<file path="config.mk">
export PLATFORM = asap7
export DESIGN_NAME = score_keeper
export DESIGN_NICKNAME = d
export VERILOG_FILES = /design/src/rtl/score_keeper.sv
export SDC_FILE = /design/constraint.sdc
export NUM_CORES = 1
export LEC_CHECK = 0
export ABC_AREA = 1
export BUFFER_PORTS_ARGS = -buffer_cell BUFx4_ASAP7_75t_R
export CAP_MARGIN = 20
export CORE_MARGIN = 1
export CORE_UTILIZATION = 65
export CORNER = WC
export CTS_CLUSTER_DIAMETER = 5
export DETAILED_ROUTE_END_ITERATION = 12
export PLACE_DENSITY = 0.85
export SYNTH_ARGS = -nofsm -noshare
export SYNTH_HDL_FRONTEND = slang
export SYNTH_SLANG_ARGS = --single-unit
</file>
<file path="constraint.sdc">
# times in ps, capacitances in fF
create_clock -name i_clk -period 1980 [get_ports i_clk]
set_input_delay 0 -clock i_clk [delete_from_list [all_inputs] [get_ports i_clk]]
set_output_delay 0 -clock i_clk [all_outputs]
set_load 2 [all_outputs]
</file>
<file path="src/rtl/score_keeper.sv">
// Score keeper: BCD score, lives and session high score under a PLAY/WIN/OVER
// state machine, with active-low seven-segment outputs and a respawn pulse.
module score_keeper #(
    parameter int WIN_SCORE = 10,
    parameter int LIVES     = 3
) (
    input  logic       i_clk,
    input  logic       i_reset,
    input  logic       i_point,
    input  logic       i_death,
    input  logic       i_start,
    output logic [6:0] o_hex0,
    output logic [6:0] o_hex1,
    output logic [6:0] o_hex2,
    output logic [6:0] o_hex3,
    output logic [1:0] o_lives,
    output logic       o_win,
    output logic       o_game_over,
    output logic       o_respawn
);

    localparam logic [3:0] WIN_TENS   = 4'(WIN_SCORE / 10);
    localparam logic [3:0] WIN_ONES   = 4'(WIN_SCORE % 10);
    localparam logic [1:0] LIVES_INIT = 2'(LIVES);

    typedef enum logic [1:0] {
        PLAY = 2'd0,
        WIN  = 2'd1,
        OVER = 2'd2
    } state_t;

    state_t     r_state;
    logic [3:0] r_ones;
    logic [3:0] r_tens;
    logic [3:0] r_hiOnes;
    logic [3:0] r_hiTens;
    logic [1:0] r_lives;
    logic       r_win;
    logic       r_gameOver;
    logic       r_respawn;

    logic [3:0] w_nextOnes;
    logic [3:0] w_nextTens;
    logic       w_nextIsWin;
    logic       w_nextBeatsHigh;
    logic       w_curBeatsHigh;

    always_comb begin
        w_nextOnes = r_ones + 4'd1;
        w_nextTens = r_tens;
        if (r_ones == 4'd9) begin
            w_nextOnes = 4'd0;
            w_nextTens = r_tens + 4'd1;
        end
        w_nextIsWin     = (w_nextTens == WIN_TENS) && (w_nextOnes == WIN_ONES);
        // Concatenated BCD digits compare correctly as plain binary, tens first.
        w_nextBeatsHigh = {w_nextTens, w_nextOnes} > {r_hiTens, r_hiOnes};
        w_curBeatsHigh  = {r_tens, r_ones} > {r_hiTens, r_hiOnes};
    end

    always_ff @(posedge i_clk) begin
        if (!i_reset) begin
            r_state    <= PLAY;
            r_ones     <= 4'd0;
            r_tens     <= 4'd0;
            r_hiOnes   <= 4'd0;
            r_hiTens   <= 4'd0;
            r_lives    <= LIVES_INIT;
            r_win      <= 1'b0;
            r_gameOver <= 1'b0;
            r_respawn  <= 1'b0;
        end else begin
            r_respawn <= 1'b0;
            case (r_state)
                PLAY: begin
                    if (i_point) begin
                        r_ones    <= w_nextOnes;
                        r_tens    <= w_nextTens;
                        r_respawn <= 1'b1;
                        if (w_nextIsWin) begin
                            r_state <= WIN;
                            r_win   <= 1'b1;
                            if (w_nextBeatsHigh) begin
                                r_hiOnes <= w_nextOnes;
                                r_hiTens <= w_nextTens;
                            end
                        end
                    end else if (i_death) begin
                        r_lives   <= r_lives - 2'd1;
                        r_respawn <= 1'b1;
                        if (r_lives == 2'd1) begin
                            r_state    <= OVER;
                            r_gameOver <= 1'b1;
                            if (w_curBeatsHigh) begin
                                r_hiOnes <= r_ones;
                                r_hiTens <= r_tens;
                            end
                        end
                    end
                end
                WIN, OVER: begin
                    if (i_start) begin
                        r_state    <= PLAY;
                        r_ones     <= 4'd0;
                        r_tens     <= 4'd0;
                        r_lives    <= LIVES_INIT;
                        r_win      <= 1'b0;
                        r_gameOver <= 1'b0;
                        r_respawn  <= 1'b1;
                    end
                end
                default: r_state <= PLAY;
            endcase
        end
    end

    function automatic logic [6:0] segDecode(input logic [3:0] digit);
        case (digit)
            4'd0:    segDecode = 7'b1000000;
            4'd1:    segDecode = 7'b1111001;
            4'd2:    segDecode = 7'b0100100;
            4'd3:    segDecode = 7'b0110000;
            4'd4:    segDecode = 7'b0011001;
            4'd5:    segDecode = 7'b0010010;
            4'd6:    segDecode = 7'b0000010;
            4'd7:    segDecode = 7'b1111000;
            4'd8:    segDecode = 7'b0000000;
            4'd9:    segDecode = 7'b0010000;
            default: segDecode = 7'b1111111;
        endcase
    endfunction

    assign o_hex0      = segDecode(r_ones);
    assign o_hex1      = segDecode(r_tens);
    assign o_hex2      = segDecode(r_hiOnes);
    assign o_hex3      = segDecode(r_hiTens);
    assign o_lives     = r_lives;
    assign o_win       = r_win;
    assign o_game_over = r_gameOver;
    assign o_respawn   = r_respawn;

endmodule

</file>
<file path="asap7_excerpts/config.mk">
# Excerpt of asap7/config.mk
# The design's config.mk overrides what is set with ?=.
export DONT_USE_CELLS          = *x1p*_ASAP7* *xp*_ASAP7*
export DONT_USE_CELLS          += SDF* ICG*
export PLACE_DENSITY ?= 0.60
export MIN_ROUTING_LAYER       ?= M2
export MIN_CLK_ROUTING_LAYER   ?= M4
export MAX_ROUTING_LAYER       ?= M7
</file>
<file path="asap7_excerpts/tech.lef">
# Excerpt of asap7/lef/asap7_tech_1x_201209.lef
LAYER M2
  TYPE ROUTING ;
  DIRECTION HORIZONTAL ;
  WIDTH 0.018 ;
  PITCH 0.045 0.036 ;
END M2
LAYER M3
  TYPE ROUTING ;
  DIRECTION VERTICAL ;
  PITCH 0.036 ;
  WIDTH 0.018 ;
END M3
LAYER M4
  TYPE ROUTING ;
  DIRECTION HORIZONTAL ;
  PITCH 0.048 ;
  WIDTH 0.024 ;
END M4
LAYER M5
  TYPE ROUTING ;
  DIRECTION VERTICAL ;
  PITCH 0.048 ;
  WIDTH 0.024 ;
END M5
LAYER M6
  TYPE ROUTING ;
  DIRECTION HORIZONTAL ;
  PITCH 0.064 ;
  WIDTH 0.032 ;
END M6
LAYER M7
  TYPE ROUTING ;
  DIRECTION VERTICAL ;
  PITCH 0.064 ;
  WIDTH 0.032 ;
  TYPE ROUTING ;
  DIRECTION VERTICAL ;
END M7
# Excerpt of asap7/lef/asap7sc7p5t_28_R_1x_220121a.lef
SITE asap7sc7p5t
  CLASS CORE ;
  SIZE 0.054 BY 0.270 ;
END asap7sc7p5t
</file>
<file path="asap7_excerpts/setRC.tcl">
# Excerpt of asap7/setRC.tcl
# kohm/um and fF/um, for estimates until the routed wires are extracted.
set_layer_rc -layer M2 -resistance 4.62311E-02 -capacitance 1.84542E-01
set_layer_rc -layer M3 -resistance 3.63251E-02 -capacitance 1.53955E-01
set_layer_rc -layer M4 -resistance 2.03083E-02 -capacitance 1.89434E-01
set_layer_rc -layer M5 -resistance 1.93005E-02 -capacitance 1.71593E-01
set_layer_rc -layer M6 -resistance 1.18619E-02 -capacitance 1.76146E-01
set_layer_rc -layer M7 -resistance 1.25311E-02 -capacitance 1.47030E-01
set_wire_rc -signal -resistance 3.23151E-02 -capacitance 1.73323E-01
set_wire_rc -clock -resistance 5.13971E-02 -capacitance 1.44549E-01
</file>
<file path="asap7_excerpts/cells.lib">
/* Parts of the Liberty data used for synthesis and timing (excerpt, values as in the source). It
   holds, for a selection of cell families, the type with the most total area after synthesis (run
   1). Some cells of the worst setup path after layout (run 1) are included. Some of that path's
   arcs have their delay table, in full. Further tables are examples, with their first few index
   points only. All files have the units and conditions of the first. Other cells, attributes and
   tables are omitted. */
/* asap7/lib/NLDM/asap7sc7p5t_AO_RVT_SS_nldm_211120.lib.gz */
library (asap7sc7p5t_AO_RVT_SS_nldm_211120) {
  delay_model : table_lookup;
  capacitive_load_unit (1,ff);
  leakage_power_unit : "1pW";
  time_unit : "1ps";
  voltage_unit : "1V";
  nom_temperature : 100;
  nom_voltage : 0.63;
  operating_conditions (PVT_0P63V_100C) {
    process : 1;
    temperature : 100;
    voltage : 0.63;
  }
  lu_table_template (delay_template_7x7_x1) {
    variable_1 : input_net_transition;
    variable_2 : total_output_net_capacitance;
  }
  cell (AOI21x1_ASAP7_75t_R) {
    area : 0.11664;
    pin (Y) {
      direction : output;
      function : "(!A1 * !B) + (!A2 * !B)";
      timing () {
        related_pin : "A2";
        timing_sense : negative_unate;
        timing_type : combinational;
        cell_rise (delay_template_7x7_x1) {
          index_1 ("5, 10, 20, 40, 80, 160, 320");
          index_2 ("0.36, 0.72, 1.44, 2.88, 5.76, 11.52, 23.04");
          values ( \
            "12.5109, 14.838, 19.4455, 28.5967, 46.8341, 83.2848, 156.095", \
            "13.9075, 16.2542, 20.8773, 30.0598, 48.3105, 84.7338, 157.555", \
            "16.424, 18.8221, 23.4439, 32.6812, 50.951, 87.3792, 160.26", \
            "19.9613, 22.8421, 28.1972, 37.7186, 55.9967, 92.5412, 165.263", \
            "24.6821, 28.2825, 34.9589, 46.445, 66.3129, 102.806, 175.137", \
            "30.551, 35.4307, 43.721, 58.2718, 82.5245, 122.307, 196.061", \
            "38.846, 44.9548, 55.9164, 74.4732, 104.993, 154.73, 236.706" \
          );
        }
      }
    }
    pin (A1) {
      direction : input;
      capacitance : 1.02945;
    }
    pin (A2) {
      direction : input;
      capacitance : 0.885352;
    }
    pin (B) {
      direction : input;
      capacitance : 1.06635;
    }
  }
}
/* asap7/lib/NLDM/asap7sc7p5t_OA_RVT_SS_nldm_211120.lib.gz */
library (asap7sc7p5t_OA_RVT_SS_nldm_211120) {
  power_lut_template (power_template_7x7_x1) {
    variable_1 : input_transition_time;
    variable_2 : total_output_net_capacitance;
  }
  cell (OAI21x1_ASAP7_75t_R) {
    area : 0.11664;
    leakage_power () {
      value : 1909.21;
    }
    pin (Y) {
      direction : output;
      function : "(!A1 * !A2) + (!B)";
      internal_power () {
        related_pin : "B";
        when : "(!A1 * A2)";
        rise_power (power_template_7x7_x1) {
          index_1 ("5, 10, 20");
          index_2 ("0.72, 1.44");
          values ( \
            "0.260313, 0.26357", \
            "0.255686, 0.258936", \
            "0.249446, 0.253824" \
          );
        }
      }
    }
    pin (A1) {
      direction : input;
      capacitance : 1.02824;
    }
    pin (A2) {
      direction : input;
      capacitance : 0.874367;
    }
    pin (B) {
      direction : input;
      capacitance : 1.16756;
    }
  }
}
/* asap7/lib/NLDM/asap7sc7p5t_SEQ_RVT_SS_nldm_220123.lib */
library (asap7sc7p5t_SEQ_RVT_SS_nldm_220123) {
  power_lut_template (passive_power_template_7x1) {
    variable_1 : input_transition_time;
  }
  cell (DFFHQNx1_ASAP7_75t_R) {
    area : 0.2916;
    leakage_power () {
      value : 3148.24;
    }
    pin (QN) {
      direction : output;
      function : "IQN";
    }
    pin (CLK) {
      direction : input;
      capacitance : 0.446638;
      internal_power () {
        when : "(!D * !QN)";
        fall_power (passive_power_template_7x1) {
          index_1 ("5, 10, 20");
          values ( \
            "0.451302, 0.449199, 0.445102" \
          );
        }
      }
    }
    pin (D) {
      direction : input;
      capacitance : 0.524726;
    }
    ff (IQN,IQNN) {
      clocked_on : "CLK";
      next_state : "!D";
    }
  }
}
/* asap7/lib/NLDM/asap7sc7p5t_SIMPLE_RVT_SS_nldm_211120.lib.gz */
library (asap7sc7p5t_SIMPLE_RVT_SS_nldm_211120) {
  lu_table_template (delay_template_7x7_x1) {
    variable_1 : input_net_transition;
    variable_2 : total_output_net_capacitance;
  }
  cell (AND3x1_ASAP7_75t_R) {
    area : 0.08748;
    pin (Y) {
      direction : output;
      function : "(A * B * C)";
      timing () {
        related_pin : "A";
        timing_sense : positive_unate;
        timing_type : combinational;
        cell_rise (delay_template_7x7_x1) {
          index_1 ("5, 10, 20, 40, 80, 160, 320");
          index_2 ("0.72, 1.44, 2.88, 5.76, 11.52, 23.04, 46.08");
          values ( \
            "32.363, 38.2503, 48.4639, 67.4339, 104.471, 178.087, 325.214", \
            "33.5846, 39.4372, 49.68, 68.6199, 105.639, 179.299, 326.463", \
            "36.3848, 42.2546, 52.4902, 71.4648, 108.483, 182.143, 329.266", \
            "42.2451, 48.0964, 58.3239, 77.2968, 114.34, 188.013, 335.146", \
            "51.2541, 57.2655, 67.7861, 86.8712, 123.962, 197.656, 344.785", \
            "64.2065, 70.3738, 81.1003, 100.238, 137.65, 211.459, 358.514", \
            "83.2078, 89.9313, 100.73, 120.083, 157.588, 231.931, 379.383" \
          );
        }
      }
    }
    pin (A) {
      direction : input;
      capacitance : 0.548668;
    }
    pin (B) {
      direction : input;
      capacitance : 0.511133;
    }
    pin (C) {
      direction : input;
      capacitance : 0.510343;
    }
  }
  cell (NAND2x1_ASAP7_75t_R) {
    area : 0.08748;
    leakage_power () {
      value : 1019.9;
    }
    pin (Y) {
      direction : output;
      function : "(!A) + (!B)";
    }
    pin (A) {
      direction : input;
      capacitance : 0.924899;
    }
    pin (B) {
      direction : input;
      capacitance : 0.924444;
    }
  }
  cell (NAND2x2_ASAP7_75t_R) {
    area : 0.1458;
    pin (Y) {
      direction : output;
      function : "(!A) + (!B)";
      timing () {
        related_pin : "A";
        timing_sense : negative_unate;
        timing_type : combinational;
        cell_rise (delay_template_7x7_x1) {
          index_1 ("5, 10, 20, 40, 80, 160, 320");
          index_2 ("1.44, 2.88, 5.76, 11.52, 23.04, 46.08, 92.16");
          values ( \
            "14.9788, 19.7408, 29.1277, 47.7103, 84.7072, 158.603, 306.278", \
            "16.5753, 21.4107, 30.8339, 49.3791, 86.3602, 160.253, 307.951", \
            "20.1572, 24.9434, 34.3372, 53.0471, 89.985, 163.855, 311.448", \
            "26.9107, 32.4294, 42.0363, 60.6491, 97.5008, 171.612, 319.225", \
            "36.1558, 43.7543, 56.1302, 75.4847, 112.696, 186.399, 333.479", \
            "49.1824, 59.5327, 76.3554, 102.763, 143.117, 216.346, 364.073", \
            "67.3829, 81.1114, 104.489, 140.432, 195.75, 278.498, 424.51" \
          );
        }
      }
    }
    pin (A) {
      direction : input;
      capacitance : 1.79122;
    }
    pin (B) {
      direction : input;
      capacitance : 1.91095;
    }
  }
}
</file>
Cells and area after synthesis (run 1), for the excerpt's cell types
{"cell_type": "DFFHQNx1", "count": 51, "area_um2": 14.872}
{"cell_type": "OAI21x1", "count": 42, "area_um2": 4.899}
{"cell_type": "NAND2x1", "count": 54, "area_um2": 4.724}
{"cell_type": "AOI21x1", "count": 32, "area_um2": 3.732}
{"cell_type": "NAND2x2", "count": 16, "area_um2": 2.333}
{"cell_type": "AND3x1", "count": 5, "area_um2": 0.437}
{"cell_type": "types not in the excerpt (30)", "count": 263, "area_um2": 22.716}
{"cell_type": "all cells", "count": 463, "area_um2": 53.713}

Cell delays on the worst setup path of the routed design (run 1)
Extracted parasitics: loads include the wires, and delays are computed at the effective capacitance, not at the whole load.
{"block": "layout_launch", "path_kind": "register to register", "launch_clk_at_ps": 86.1}
{"cell_type": "DFFHQNx1", "pins": "CLK -> QN", "edge_in_out": "rise -> fall", "input_wire_delay_ps": 0.0, "in_slew_ps": 72.3, "load_fF": 7.95, "cell_delay_ps": 141.7, "out_arrival_ps": 227.8}
{"cell_type": "INVx1", "pins": "A -> Y", "edge_in_out": "fall -> rise", "input_wire_delay_ps": 0.7, "in_slew_ps": 106.3, "load_fF": 6.52, "cell_delay_ps": 83.8, "out_arrival_ps": 312.3}
{"cell_type": "AOI22x1", "pins": "A1 -> Y", "edge_in_out": "rise -> fall", "input_wire_delay_ps": 0.6, "in_slew_ps": 114.9, "load_fF": 2.42, "cell_delay_ps": 40.2, "out_arrival_ps": 353.0}
{"cell_type": "NAND3x1", "pins": "C -> Y", "edge_in_out": "fall -> rise", "input_wire_delay_ps": 0.3, "in_slew_ps": 56.1, "load_fF": 2.87, "cell_delay_ps": 53.6, "out_arrival_ps": 406.9}
{"cell_type": "INVx1", "pins": "A -> Y", "edge_in_out": "rise -> fall", "input_wire_delay_ps": 0.1, "in_slew_ps": 65.0, "load_fF": 2.04, "cell_delay_ps": 33.3, "out_arrival_ps": 440.4}
{"cell_type": "AOI21x1", "pins": "A2 -> Y", "edge_in_out": "fall -> rise", "input_wire_delay_ps": 0.1, "in_slew_ps": 36.7, "load_fF": 1.59, "cell_delay_ps": 28.3, "out_arrival_ps": 468.8}
{"cell_type": "AND3x1", "pins": "A -> Y", "edge_in_out": "rise -> rise", "input_wire_delay_ps": 0.1, "in_slew_ps": 38.0, "load_fF": 12.67, "cell_delay_ps": 120.4, "out_arrival_ps": 589.3}
{"cell_type": "AOI21x1", "pins": "B -> Y", "edge_in_out": "rise -> fall", "input_wire_delay_ps": 1.4, "in_slew_ps": 194.9, "load_fF": 15.80, "cell_delay_ps": 131.3, "out_arrival_ps": 722.0}
{"cell_type": "AOI21x1", "pins": "A2 -> Y", "edge_in_out": "fall -> rise", "input_wire_delay_ps": 3.0, "in_slew_ps": 164.0, "load_fF": 1.00, "cell_delay_ps": 38.9, "out_arrival_ps": 764.0}
{"cell_type": "NAND2x1", "pins": "B -> Y", "edge_in_out": "rise -> fall", "input_wire_delay_ps": 0.1, "in_slew_ps": 50.7, "load_fF": 4.01, "cell_delay_ps": 38.2, "out_arrival_ps": 802.3}
{"cell_type": "NAND2x1", "pins": "A -> Y", "edge_in_out": "fall -> rise", "input_wire_delay_ps": 0.9, "in_slew_ps": 50.3, "load_fF": 3.12, "cell_delay_ps": 47.2, "out_arrival_ps": 850.4}
{"cell_type": "NAND2x2", "pins": "B -> Y", "edge_in_out": "rise -> fall", "input_wire_delay_ps": 0.3, "in_slew_ps": 60.5, "load_fF": 9.83, "cell_delay_ps": 45.7, "out_arrival_ps": 896.4}
{"cell_type": "NAND2x2", "pins": "A -> Y", "edge_in_out": "fall -> rise", "input_wire_delay_ps": 0.5, "in_slew_ps": 67.8, "load_fF": 0.58, "cell_delay_ps": 29.2, "out_arrival_ps": 926.1}
{"block": "layout_path_end", "t_arrival_ps": 926.1, "required_ps": 2046.3, "slack_ps": 1120.2}

==> results of run 1 <==
-- flip-flops by register name, indices dropped and copies added (netlist names) --
name and count:
o_win 1, r_hiOnes 4, o_hex3 7, o_game_over 1
r_ones 4, o_hex0 7, o_hex1 7, r_tens 4
r_state 2, r_hiTens 4, o_hex2 7, o_respawn 1
o_lives 2
-- cells by family after synthesis --
logic type,count (synthesis),share of synthesized area (%)
adders and majority gates,4,0.977
xor gates and xnor gates,13,3.88
DFF,51,27.7
buffers and inverters,111,11.0
AOI/OAI and AO/OA,126,25.9
and+or+nand+nor,158,30.6
-- cells in the mapped netlist (4+ instances only) --
cell and count:
INVx1 84, OA21x2 8, DFFHQNx1 51, AOI21x1 32, OR3x1 5, OAI21x1 42
AND2x2 15, AND3x1 5, AO32x1 8, NAND2x2 16, BUFx2 12, NOR2x1 44
INVx2 7, MAJx2 4, NAND2x1 54, XOR2x2 12, AO21x1 30, NAND3x1 7
-- per-stage QoR --
stage               utilization (%)  cells  worst slack, ps  total power [W]
global route                   73.5    565             1092        0.0000664
detailed placement             72.0    549             1144        0.0000538
floorplan                         -    463             1308        0.0000496
CTS                            73.5    565             1133        0.0000644
global placement               72.0    549             1160        0.0000535
finish                         73.5    565             1120        0.0000643
-- how the worst max path moves through the flow --
stage                     depth (start not counted)        end  slack (ps)
after global placement                           11  o_hex3[0]        1160
after global routing                             12  o_hex2[5]        1092
final                                            12  o_hex2[2]        1120
after floorplan                                  17  o_hex2[2]        1308
after detailed placement                         12  o_hex2[4]        1144
after CTS                                        12  o_hex2[5]        1133
-- cell type report --
type / count / area [µm²]
Timing Repair Buffer: 45 / 4.36
Multi-Input combinational cell: 301 / 32.9
Inverter: 94 / 4.33
Fill cell: 436 / 21.3
Clock buffer: 7 / 0.554
Clock inverter: 1 / 0.102
Tap cell: 66 / 1.92
Sequential cell: 51 / 14.9
-- report_power, final --
group	internal, W	switching [W]	total, W
Combinational	0.00000999	0.0000126	0.0000233
Clock	0.00000344	0.00000773	0.0000112
Sequential	0.0000277	0.00000197	0.0000298
-- repair_timing --
action                     CTS  global route
hold buffers                 8             0
setup endpoints to repair    0             0
hold endpoints to repair    16             0
-- critical path, delay by kind of cell (launching register included) --
| family | cells | cell delay, ps |
|---|---|---|
| buffers and inverters | 2 | 117 |
| AOI/OAI and AO/OA | 4 | 239 |
| and+or+nand+nor | 6 | 334 |
| DFF | 1 | 142 |
-- layer usage --
layer  vias up  share of wire, %
M3         176                52
M5           0               2.7
M6           0                 0
M1        1520                 -
M4          38               8.1
M2        1907                37
M7           -                 0
==> run metrics, run 1 <==
Power Dens Cells=1090 mW/mm²; Clk pin slew, worst setup/hold paths=72 ps; Largest stage delay, worst path=142 ps; grt total ovfl=0; Worst Hold Class=in2reg; Global Route M3 Usage=21.7%; Static Leak=859 nW; crit share post-route=43.4%; row count=33; DR iter-0 viols=66; Die Width=11.1 µm; crit path max fanout=15; Mapped Area=53.7 µm²; Yosys cell types=36; register area share after synthesis=27.7%; asr flop ratio synth=0%; # resized after CTS=0; pin count of the biggest net entering global routing=22; Clk Latency, worst-skew pair=87 ps; Synth Net Count=468; main area contributors after synthesis=DFFHQNx1, OAI21x1, NAND2x1; synth warn=1; Most Crowded Layer GR=M3; Starting Density=66.8%; DR WL/cell=1.68 µm; cells along the critical path=INVx1, AOI22x1, NAND3x1, INVx1, AOI21x1, AND3x1, AOI21x1, AOI21x1, NAND2x1, NAND2x1, NAND2x2, NAND2x2; Setup TNS=0 ps; H-Tree Depth=2; Clock Root Buffer=BUFx2; Post-Route WL=950 µm; Final Critical Period=860 ps; FF-to-FF End=o_hex2[2]; commonest cells after routing, fill and taps aside=INVx1, NAND2x1, DFFHQNx1; Post-Synthesis Cells=463; port bufs=37; routability cong.=0.580; required time of the worst setup path=2046 ps; Yosys reg bits=51; cell count of the worst reg-to-reg path=12; WL M4=77 µm; FF-to-FF setup slack=1120 ps; Worst Max-Slew Pin Slew=253 ps; layout cell share with drive strength beyond 1=25.9%; Syn-to-layout area delta=9.99%; Layout Cell Area excl Fill=59.1 µm²; TritonCTS buffer count=5; status=finished clean; RSZ-0062 raised after global routing=no; crit-path most repeated cell=AOI21x1; Main synth FF type=DFFHQNx1; hold slack final=6.60 ps; drt pass-1 iters=4; Finish-stage setup viols=0; Slew HR=21.0%; HPWL after DPL=776 µm; ANT nets after route=0; CP Capture Type=flip-flop; setup repair bufs after CTS=0; first-pass GRT wire length=1.60 mm; Core Area=80.4 µm²; CTS sink cnt=51; Worst path slowest cell=DFFHQNx1; source of the worst hold timing path=i_start; Setup CP Type=reg2reg; vias in the first global route=3,588; hold path depth=5; GRT Util Overall=9.91%; CTS tree=built; Worst Path Arrival=926 ps; vias post-DR=3,641; area leader, netlist=DFFHQNx1; antenna diode count=0; Setup crit start=r_tens[1]; Die Y=11.1 µm; commonest non-fill, non-tap cell in the layout=INVx1; max-capacitance violation count=0; die area=123 µm²; reg2reg start=r_tens[1]; M4 Use GR=2.10%; Max Clk Rate=1.16 GHz; fin nets=503; Via density=6.44; syn_area_per_cell=0.116 µm²; nature of the critical path startpoint=flip-flop; M2 Wirelength=350 µm; Final Max Tran Viols=0; VDD IR max=0.354 mV; final hold vios=0; GRT M2 Usage=21.5%; Worst Hold Path EP=o_win; WL M3=496 µm; # IOs=38; worst-case clock buffer depth=2; number of remaining DRC errors=0; Synth top area share=27.7%; dpl cell area=57.8 µm²; Layout Skew=9.59 ps
No activity file was read; power rests on OpenSTA's default activity.
==> run 2: changes to the inputs <==
--- a/config.mk
+++ b/config.mk
@@ -9,11 +9,11 @@
 export BUFFER_PORTS_ARGS = -buffer_cell BUFx4_ASAP7_75t_R
 export CAP_MARGIN = 20
 export CORE_MARGIN = 1
-export CORE_UTILIZATION = 65
+export CORE_UTILIZATION = 54
 export CORNER = WC
 export CTS_CLUSTER_DIAMETER = 5
 export DETAILED_ROUTE_END_ITERATION = 12
-export PLACE_DENSITY = 0.85
+export PLACE_DENSITY = 0.75
 export SYNTH_ARGS = -nofsm -noshare
 export SYNTH_HDL_FRONTEND = slang
 export SYNTH_SLANG_ARGS = --single-unit
==> constraint.sdc (replaced) <==
# times in ps, capacitances in fF
create_clock -name i_clk -period 720 [get_ports i_clk]
set_input_delay 0 -clock i_clk [delete_from_list [all_inputs] [get_ports i_clk]]
set_output_delay 0 -clock i_clk [all_outputs]
set_load 2 [all_outputs]
==> run 2 against run 1 <==
Count of clock-buffer cells in the layout rose by 1. Worst setup slack got worse by 1100 ps. Critical path type unchanged. Fmax rose by 24%. Largest cell class unchanged. Global-route usage fell by 1.9 points. First-iteration DRC count rose by 48%. Final area rose by 5.3%. Non-clock buffer count rose by 24. Wire length fell by 1.9%. Largest power group unchanged. Hold slack improved by 2.2 ps. Sequential share of layout area fell by 1.2 points.
==> run metrics, run 2 (synthesis gave the netlist of run 1 again) <==
drt pass-1 iters=3 (-1); Slew HR=53.8% (+33 points); Layout Cell Area excl Fill=62.2 µm² (+5.3%); P_int=0.000127 W (+210%); Setup TNS=0 ps (unchanged); number of remaining DRC errors=0 (unchanged); Worst Hold Class=in2reg; die area=143 µm² (+17%); Final Critical Period=694 ps (-166 ps); combinational power share=34.6% (-1.6 points); grt total ovfl=0 (unchanged); Core Area=96.6 µm² (+20%); Via density=6.26 (-2.9%); HPWL after DPL=736 µm (-5.1%); Layout Skew=11.8 ps (+2.24 ps); Sw Ratio=32.1% (-2.6 points); Clock power frac=22.6% (+5.2 points); H-Tree Depth=2 (unchanged); reg2reg start=r_ones[0]; commonest non-fill, non-tap cell in the layout=INVx1; nature of the critical path startpoint=flip-flop; Starting Density=55.6% (-11 points); Finish-stage setup viols=0 (unchanged); fin nets=527 (+4.8%); CP Capture Type=flip-flop; GRT Util Overall=7.99% (-1.9 points); commonest cells after routing, fill and taps aside=INVx1, DFFHQNx1, NAND2x1; M2 Wirelength=360 µm (+2.9%); Max Clk Rate=1.44 GHz (+24%); final hold vios=0 (unchanged); DR iter-0 viols=98 (+48%); antenna diode count=0 (unchanged); TritonCTS buffer count=5 (unchanged); Inst Count DP=566 (+3.1%); layout cell share with drive strength beyond 1=31.2% (+5.3 points); Clock Root Buffer=BUFx2; VDD IR max=1.27 mV (+260%); status=finished clean; crit share post-route=96.3% (+53 points); source of the worst hold timing path=i_point; Syn-to-layout area delta=15.9%; dpl cell area=58.9 µm² (+1.8%); Worst Max-Slew Pin Slew=148 ps (-105 ps); worst-case clock buffer depth=2 (unchanged); hold slack final=8.85 ps (+2.25 ps); DR WL/cell=1.57 µm (-6.8%); fin cells=595 (+5.3%); Max Used Layer=M5; row count=36 (+9.1%); WL M4=74 µm (-3.9%); max-capacitance violation count=0 (unchanged); Die Y=12.0 µm (+8.0%); Setup crit start=r_ones[0]; first-pass GRT wire length=1.55 mm (-3.1%); crit path max fanout=9 (-6); vias in the first global route=3,557 (-0.86%); port bufs=37 (unchanged); Util after Layout=64.4% (-9.1 points); Post-Route WL=932 µm (-1.9%); Clk Latency, worst-skew pair=90 ps (+3 ps); ANT nets after route=0 (unchanged); WL M3=482 µm (-2.8%); CTS sink cnt=51 (unchanged); pin count of the biggest net entering global routing=22 (unchanged); sw power=0.0000607 W (+170%); Filler Cell Count=515 (+18%); Clk pin slew, worst setup/hold paths=73 ps (about the same); Worst Path Arrival=759 ps (-167 ps); Final Max Tran Viols=0 (unchanged); multi-input logic area=33.4 µm² (+1.4%); CTS tree=built; required time of the worst setup path=786 ps (-1261 ps); Power Dens Cells=3040 mW/mm² (+180%); vias post-DR=3,724 (+2.3%); Static Leak=937 nW (+9.1%); # IOs=38 (unchanged); Register Area=14.9 µm² (+0.20%); routability cong.=0.569 (-1.9%); Die Width=12.0 µm (+8.0%); Setup CP Type=reg2reg; Sequential Power Share=42.8% (-3.6 points)
run 2: changes by cell type in the layout (fill, tap and decap cells not counted), moves of 4 or more:
| cell | change |
|---|---|
| BUFx2 | +19 |
| NAND2x1 | -6 |
| NAND2x2 | +6 |
| BUFx6f | +4 |
run 2: final cells by class:
type	instances	share of cell area [%]
Multi-Input combinational cell	301	53.7
Tap cell	72	3.37
Inverter	94	6.96
Timing Repair Buffer	69	10.3
Clock buffer	8	1.73
Sequential cell	51	23.9
run 2: repair_timing:
action	4_1_cts	5_1_grt
setup endpoints to repair	10	14
endpoints found under the hold margin	18	2
gates resized for setup	2	9
pin swaps	0	8
hold buffers	8	1
setup buffers	1	11
run 2: stage by stage:
stage	worst slack [ps]	power, W
finish	26.3	0.000189
global route	-0.179	0.000196
CTS	2.39	0.000189
detailed placement	5.76	0.000147
global placement	22.7	0.000147
floorplan	48.0	0.000135
run 2: final timing paths:
check                      to  slack (ps)  cells after the start
setup / recovery    o_hex3[1]          26                     17
hold / removal      r_ones[3]           9                      3
setup reg to reg    o_hex3[1]          26                     17
hold reg to reg   o_game_over          89                      1
run 2: critical path, cell delays in order (launching register included):
cell and delay [ps]:
DFFHQNx2 130, INVx5 23, NAND2x2 33, NOR3x2 48, AOI21x1 45, NOR2x1 41
NOR2x1 27, NAND2x1 26, NOR2x1 24, OAI21x1 22, AOI21x1 24, BUFx6f 36
BUFx2 35, OAI21x1 19, AOI21x1 31, OAI21x1 44, BUFx3 40, OAI21x1 16
run 2: power groups by stage:
stage	Clock [W]	Sequential (W)	Combinational, W
after floorplan	0	0.0000823	0.0000529
after global placement	0	0.0000838	0.0000636
after detailed placement	0	0.0000840	0.0000635
after CTS	0.0000432	0.0000813	0.0000645
after global routing	0.0000453	0.0000814	0.0000689
final	0.0000427	0.0000810	0.0000653
run 2: routing by layer:
metal,vias up,global-route usage (%)
M3,160,16.6
M5,0,1.61
M1,1568,-
M7,-,0
M6,0,0
M2,1972,18.3
M4,24,2.07
